## src/rtl/down_counter.sv

```systemverilog
`default_nettype none
// ============================================================================
// Module      : down_counter
// Description : Loadable down-counter. Load wins over decrement; the count
//               saturates at zero. term is high while the count equals 1, so
//               a value N loaded on one edge gives term on the N-th cycle.
// Revision    : 1.0 - initial release
// ============================================================================
module down_counter #(
  parameter int WIDTH = 4
) (
  input  logic             clk,
  input  logic             reset,     // asynchronous, active-low
  input  logic             load,
  input  logic [WIDTH-1:0] load_val,
  input  logic             dec,
  output logic             term
);

  logic [WIDTH-1:0] count_d;
  logic [WIDTH-1:0] count_q;

  // Next count: load has priority, decrement stops at zero
  always_comb begin
    count_d = count_q;
    if (load) begin
      count_d = load_val;
    end else if (dec && (count_q != '0)) begin
      count_d = count_q - WIDTH'(1);
    end
  end

  // Count register
  always_ff @(posedge clk or negedge reset) begin
    if (!reset) begin
      count_q <= '0;
    end else begin
      count_q <= count_d;
    end
  end

  assign term = (count_q == WIDTH'(1));

endmodule : down_counter
`default_nettype wire

```

## config.mk

```make
export PLATFORM = asap7
export DESIGN_NAME = down_counter
export DESIGN_NICKNAME = d
export VERILOG_FILES = /design/src/rtl/down_counter.sv
export SDC_FILE = /design/constraint.sdc
export NUM_CORES = 1
export LEC_CHECK = 0
export BUFFER_PORTS_ARGS = -buffer_cell BUFx4_ASAP7_75t_R
export CORE_AREA = 3 3 7.1 7.3
export CORNER = WC
export CTS_CLUSTER_SIZE = 8
export DETAILED_ROUTE_END_ITERATION = 7
export DIE_AREA = 0 0 10.1 10.3
export GPL_TIMING_DRIVEN = 0
export PLACE_DENSITY = 0.43
export SLEW_MARGIN = 20
export SYNTH_ARGS = -nofsm -noshare
export SYNTH_HDL_FRONTEND = slang
export SYNTH_SLANG_ARGS = --single-unit
```

## constraint.sdc

```tcl
# times in ps, capacitances in fF
create_clock -name clk -period 340 [get_ports clk]
set_input_delay 85 -clock clk [delete_from_list [all_inputs] [get_ports clk]]
set_output_delay 85 -clock clk [all_outputs]
set_load 0.5 [all_outputs]
```

Yosys cells after proc, flatten, opt, wreduce, memory -nomap -nowiden
Cells that the tools add are included.

Add/sub/neg operators: 1. Multiply operators: 0. Divide/modulo/power cells: 0. $lt $le $gt $ge: 0. Equality and inequality tests: 1. Shifts and indexed selects: 0. Muxes and demuxes: 2. Bitwise logic cells: 0. Reduce and logical (&&, ||, !) cells: 3.

Operators with widths (count): 4-bit two-way mux (2); 4-bit by 1-bit == test with 1-bit output, second input constant (1); 4-bit nonzero test (1); 4-bit by 1-bit subtractor with 4-bit output, second input constant (1); 2-bit nonzero test (1); 1-bit logical AND (1).

Register bits: 4. Latch bits: 0. RAM bits: 0. ROM bits: 0. Bits of input ports: 8. Output and inout bits: 1. Memories: 0.

Logic depth before layout (Yosys ltp)
Gate-level depths: netlist of run 1.

Word-level depth: 4. Depth in mapped cells: 3.

Worst setup path before layout of run 1
OpenSTA, ideal clock, no wires.

Path kind: reg-to-output. Start point: reg count_q[1]. End point: out term. Arrival time: 194.9 ps. Data required time: 255.0 ps. Setup slack: 60.1 ps. Stages on the path, launching flop included: 3. Path buffers: 0. Path through: DFFASRHQNx1 > AND3x1 > AND2x2.

Longest elaborated chain between the ends: 1.

Ends and longest elaborated chain: from (decl) (RTL line 21) `logic [WIDTH-1:0] count_q;`; from (signal assigned) (RTL line 38) `count_q <= count_d;`; 4-bit by 1-bit == test with 1-bit output (RTL line 42) `assign term = (count_q == WIDTH'(1));`; to (decl) (RTL line 17) `output logic term`.

Every way passes these cells.

Worst setup path after layout of run 1
Ends and elaborated chain as after synthesis.

==> results of run 1 <==
## final cells by class
cell class                      instances  area (µm²)  share of cell area
Clock buffer                            3       0.219              0.0356
Inverter                                4       0.190              0.0309
Multi-Input combinational cell         17        1.97               0.321
Sequential cell                         4        1.52               0.247
Tap cell                               30       0.875               0.143
Tie cell                                4       0.175              0.0285
Timing Repair Buffer                   13        1.20               0.195
## power breakdown
group / total, mW / leakage (nW) / internal (mW) / switching, mW
sequential: 0.0115 / 10.1 / 0.0107 / 0.000735
clock: 0.0107 / 2.83 / 0.00688 / 0.00379
combinational: 0.0105 / 45.7 / 0.00607 / 0.00439
total: 0.0326 / 58.6 / 0.0237 / 0.00892
## final timing paths
check                           startpoint         end  slack (ps)
worst max-delay path            count_q[1]        term          16
worst min-delay path                 reset  count_q[2]          33
worst max register to register  count_q[1]  count_q[2]          57
worst min register to register  count_q[3]  count_q[3]         133
max in group asynchronous            reset  count_q[1]         292
min in group clk                      load  count_q[0]          65
## what timing repair did
item	in CTS	in global routing
gates cloned	0	0
endpoints found under the setup margin	1	1
resized for setup	1	1
pin swaps	1	1
setup buffers	4	1
## cells in the final DEF (no fill, tap or decap)
| master | Yosys | final |
|---|---|---|
| BUFx2 | 0 | 8 |
| BUFx4 | 0 | 7 |
| DFFASRHQNx1 | 4 | 4 |
| TIEHIx1 | 1 | 4 |
| INVx1 | 3 | 3 |
| OA21x2 | 2 | 2 |
| OR2x2 | 2 | 2 |
| AOI21x1 | 2 | 2 |
| AND3x2 | 0 | 1 |
| AND2x2 | 1 | 1 |
| INVx2 | 1 | 1 |
| AND4x2 | 1 | 1 |
| OAI21x1 | 1 | 1 |
| NAND2x1 | 1 | 1 |
| OA211x2 | 1 | 1 |
| AND3x4 | 1 | 1 |
| AND3x1 | 2 | 1 |
| NOR2x1 | 1 | 1 |
| OA31x2 | 1 | 1 |
| AO22x1 | 1 | 1 |
| BUFx4f | 0 | 1 |
## routing by layer
metal / up-vias / GRT usage
M5: 2 / 0.0209
M1: 123 / -
M3: 17 / 0.0167
M7: - / 0
M4: 12 / 0.00354
M2: 150 / 0.0164
M6: 0 / 0
## cells by family after synthesis
family | after synthesis | share of synthesized area
other cells | 1 | 0.0118
buf+inv | 4 | 0.0512
flops | 4 | 0.409
compound gates | 8 | 0.276
simple gates | 9 | 0.252
==> results by group, run 1 <==
Timing
  • Hold slack: 33.2 ps
  • Post-route setup TNS: 0 ps
  • Skew final: 1.73 ps
  • RSZ-0062 raised after global routing: false
  • Final worst setup slack: 15.5 ps
  • Final setup fails: 0
  • Post-layout min period: 324 ps
  • Final slew viol count: 0
  • Fmax: 3080 MHz
  • Worst-margin pin slew: 46.5 ps
  • Final Hold Viols: 0
  • Tcrit/Tclk final: 0.954
  • Worst slew margin: 0.855

CTS
  • Num CTS Buffers: 3
  • CTS tree: built
  • Clk root buf: BUFx2
  • Htree depth: 1
  • Worst skew pair latency: 49 ps
  • Clock Sinks: 4
  • CTS clk-pin slew, worst paths: 13 ps
  • Clock tree buffer depth: 2
  • Cts hold-fix bufs: 0

Global routing
  • Global-route wire length before repair: 136 µm
  • Total gr overflow: 0
  • Largest net degree at the start of global routing: 6
  • Vias in the first global route: 321
  • Total Routing Usage GR: 0.0113

Worst setup path
  • Crit-path cells: AND3x2 > AND2x2 > BUFx4f
  • WP buf/inv: 1
  • Reg2reg path depth: 4
  • CP peak stage delay: 94 ps
  • Critical path endpoint category: output pin
  • Crit path DAT: 239 ps
  • Worst path required time: 255 ps
  • Crit path launch type: register
  • WS Path Type: register to output pin
  • Slowest CP cell: DFFASRHQNx1
  • CP top delay family: flip-flops
  • CP Depth: 3
  • Max FO, Critical Path: 2

Yosys
  • Mean post-synth cell area: 0.142 µm²
  • Dominant synthesized flop cell: DFFASRHQNx1
  • Area of the mapped netlist: 3.70 µm²
  • Synth area leaders: DFFASRHQNx1 (41%), AOI21x1 (6.3%), OA31x2 (5.9%)
  • List of most frequent post-synthesis cells: DFFASRHQNx1 (4), INVx1 (3)
  • Ys Warns: 1
  • Post-synth top area share: 0.409
  • Async set or reset register ratio after synthesis: 1.00
  • Count leader, synth: DFFASRHQNx1
  • Netlist cell types: 17
  • Flops & latches, synth: 4
  • Sequential fraction of the synthesis area: 0.409
  • Syn Inst Count: 26
  • Cell accounting for the most synthesized area: DFFASRHQNx1

Floorplanning
  • FP Rows: 15
  • Die ar.: 104 µm²
  • Core box area: 16.4 µm²
  • Die Wd: 10.1 µm
  • Die Span Y: 10.3 µm
  • Initial core utilization: 0.226
  • Ports: 9

Finish
  • Fin area: 6.14 µm²
  • Nets@finish: 55
  • Share of layout cells above drive strength 1: 0.600
  • Largest regs: count_q: 4 flops
  • Top reg by flops: count_q
  • Util after Layout: 0.374
  • Antenna cells: 0
  • Fill count: 100
  • Max reg flops: 4
  • Syn-to-layout area delta: 65.8%
  • Fin cells: 75

Power
  • Total power: 0.0326 mW
  • Cell Pwr Density: 5320 nW/µm²
  • VDD IR-drop max: 1.32 mV
  • Leak: 58.6 nW

Detailed routing
  • DR WL/cell: 1.12 µm
  • M3 wire len: 31 µm
  • DRT M2 WL: 27 µm
  • M4 WL: 7 µm
  • Drt pass-1 iters: 2
  • DRT antenna net count: 0
  • Avg Vias per Cell: 4.05
  • Routed WL: 84 µm
  • DR iter-0 viols: 2
  • Vias: 304
  • Residual DRC: 0

Status
  • Status: completed

Job
  • Maxcap violations: 0

Placed design
  • Placed cells: 67
  • Placer Congestion: 0.430
  • Worst slack at placement: 11.5 ps
  • IO buf count: 8
  • DP Area: 5.53 µm²
  • Detailed-placement wirelength estimate: 75.9 µm

Min path
  • Hold crit path type: input port to async pin
No activity file was read; power rests on OpenSTA's default activity.
==> inputs of run 2 (changes only) <==
--- a/config.mk
+++ b/config.mk
@@ -5,7 +5,7 @@
 export SDC_FILE = /design/constraint.sdc
 export NUM_CORES = 1
 export LEC_CHECK = 0
-export BUFFER_PORTS_ARGS = -buffer_cell BUFx4_ASAP7_75t_R
+export BUFFER_PORTS_ARGS = -buffer_cell BUFx2_ASAP7_75t_R
 export CORE_AREA = 3 3 7.1 7.3
 export CORNER = WC
 export CTS_CLUSTER_SIZE = 8
==> results by group, run 2 (synthesis gave the netlist of run 1 again) <==
Status
  • Status: completed

Detailed routing
  • Routed WL: 89 µm (+6.0%)
  • Residual DRC: 0 (unchanged)
  • Drt pass-1 iters: 2 (unchanged)
  • DRT antenna net count: 0 (unchanged)
  • DR WL/cell: 1.17 µm (+4.6%)
  • Vias: 291 (-4.3%)
  • Avg Vias per Cell: 3.83 (-5.5%)
  • DR iter-0 viols: 9 (+7)

Finish
  • Syn-to-layout area delta: 61.0%
  • Share of layout cells above drive strength 1: 0.609 (+0.00870)
  • Fill count: 91 (-9.0%)
  • Max reg flops: 4 (unchanged)
  • Antenna cells: 0 (unchanged)
  • Top reg by flops: count_q
  • Most frequent cells in the layout: BUFx2 (17), DFFASRHQNx1 (4), TIEHIx1 (4)
  • FF/Latch Area: 1.52 µm² (unchanged)
  • Commonest non-fill, non-tap cell in the layout: BUFx2
  • Util after Layout: 0.364 (-0.0107)
  • Nets@finish: 56 (+1.8%)
  • Largest regs: count_q: 4 flops
  • Multi-input logic area: 1.97 µm² (unchanged)

Worst setup path
  • Crit-path cells: INVx1 > AND2x2 > BUFx2
  • CP peak stage delay: 115 ps (+21 ps)
  • WP buf/inv: 2 (+1)
  • Crit path DAT: 242 ps (+3 ps)
  • CP top delay family: flip-flops
  • FF-to-FF Start: count_q[1]
  • Setup slack, reg-to-reg: 32 ps (-24 ps)
  • Crit path launch type: register
  • Critical path endpoint category: output pin
  • Reg2reg path depth: 5 (+1)
  • WS Path Type: register to output pin
  • RR Endpoint: count_q[2]
  • Worst path required time: 255 ps (about the same)
  • CP startpoint: count_q[0]
  • Max FO, Critical Path: 5 (+3)
  • Slowest CP cell: DFFASRHQNx1

Job
  • Maxcap violations: 0 (unchanged)

Floorplanning
  • Core box area: 16.4 µm² (unchanged)
  • FP Rows: 15 (unchanged)
  • Die Wd: 10.1 µm (unchanged)
  • Ports: 9 (unchanged)
  • Initial core utilization: 0.226 (unchanged)
  • Die Span Y: 10.3 µm (unchanged)
  • Die ar.: 104 µm² (unchanged)

CTS
  • Htree depth: 1 (unchanged)
  • Worst skew pair latency: 49 ps (about the same)
  • Clock tree buffer depth: 2 (unchanged)
  • CTS clk-pin slew, worst paths: 14 ps (about the same)
  • Num CTS Buffers: 3 (unchanged)
  • Clock Sinks: 4 (unchanged)
  • CTS tree: built
  • Cts hold-fix bufs: 0 (unchanged)
  • Clk root buf: BUFx2

Power
  • Cell Pwr Density: 5460 nW/µm² (+2.6%)
  • Leak: 52.6 nW (-10%)
  • VDD IR-drop max: 1.23 mV (-6.7%)

Timing
  • Fmax: 3060 MHz (-0.86%)
  • Final setup fails: 0 (unchanged)
  • Post-route setup TNS: 0 ps (unchanged)
  • Worst slew margin: 0.748 (-0.107)
  • Final slew viol count: 0 (unchanged)
  • Tcrit/Tclk final: 0.963 (+0.00829)
  • RSZ-0062 raised after global routing: false
  • Post-layout min period: 327 ps (+2.82 ps)
  • Worst-margin pin slew: 80.8 ps (+34.3 ps)
  • Final Hold Viols: 0 (unchanged)
  • Skew final: 1.75 ps (+0.0226 ps)

Global routing
  • Largest net degree at the start of global routing: 6 (unchanged)
  • Total Routing Usage GR: 0.0122 (+0.000857)
  • Global-route wire length before repair: 143 µm (+5.1%)
  • Total gr overflow: 0 (unchanged)
  • Vias in the first global route: 331 (+3.1%)

Placed design
  • Placer Congestion: 0.430 (unchanged)
  • Detailed-placement wirelength estimate: 78.2 µm (+3.0%)
  • IO buf count: 8 (unchanged)

Min path
  • Hold crit path type: input port to async pin
run 2: changes by cell type in the layout (fill, tap and decap cells not counted):
cell	previous run	this run
BUFx4	7	0
BUFx4f	1	0
BUFx2	8	17
run 2: timing repair:
item / 4_1_cts / 5_1_grt
setup buffers: 3 / 3
resized for setup: 1 / 0
pin swaps: 0 / 1
endpoints found under the setup margin: 1 / 1
cloned: 0 / 0
run 2: metrics by stage:
| stage | total power, mW | cell area, µm² | worst slack [ps] | std cells | hold slack [ps] |
|---|---|---|---|---|---|
| finish | 0.0325 | 5.96 | 12.7 | 76 | 28.3 |
| global route | 0.0342 | 5.96 | 2.51 | 76 | 25.0 |
| CTS | 0.0317 | 5.74 | 0.512 | 73 | 28.4 |
| detailed placement | 0.0199 | 5.29 | 15.7 | 67 | 81.3 |
| global placement | 0.0197 | 5.29 | 21.0 | 67 | 80.9 |
| floorplan | 0.0175 | 3.83 | 60.1 | 29 | 56.8 |
run 2: power by group:
group	internal, mW	total, mW	switching [mW]
clock network	0.00689	0.0109	0.00396
logic	0.00565	0.00993	0.00424
registers	0.0107	0.0117	0.00102
run 2: worst max path at each step:
stage	slack [ps]	to	cells past startpoint
after floorplan	60	term	2
after global placement	21	term	3
after detailed placement	16	term	3
after CTS	0.5	term	3
after global routing	3	term	3
final	13	term	3
run 2: area by class of cell:
class,instances,share of cell area
multi-input combinational,17,0.330
sequential,4,0.254
timing repair buffer,14,0.171
tap,30,0.147
clock buffer,3,0.0367
inverter,4,0.0318
tie,4,0.0293
run 2: metal layers:
| layer | vias to the layer above | track usage | wire length, µm |
|---|---|---|---|
| M1 | 125 | - | - |
| M2 | 141 | 0.0174 | 29 |
| M3 | 15 | 0.0165 | 31 |
| M4 | 10 | 0.00550 | 7 |
| M5 | 0 | 0.0232 | 21 |
| M6 | 0 | 0 | 0 |
| M7 | - | 0 | 0 |
run 2: worst reg2reg max path, stage by stage, from the launching register on:
cell,delay (ps)
DFFASRHQNx1,86
BUFx2,34
BUFx2,35
AND3x4,42
AND3x1,39
OA31x2,39
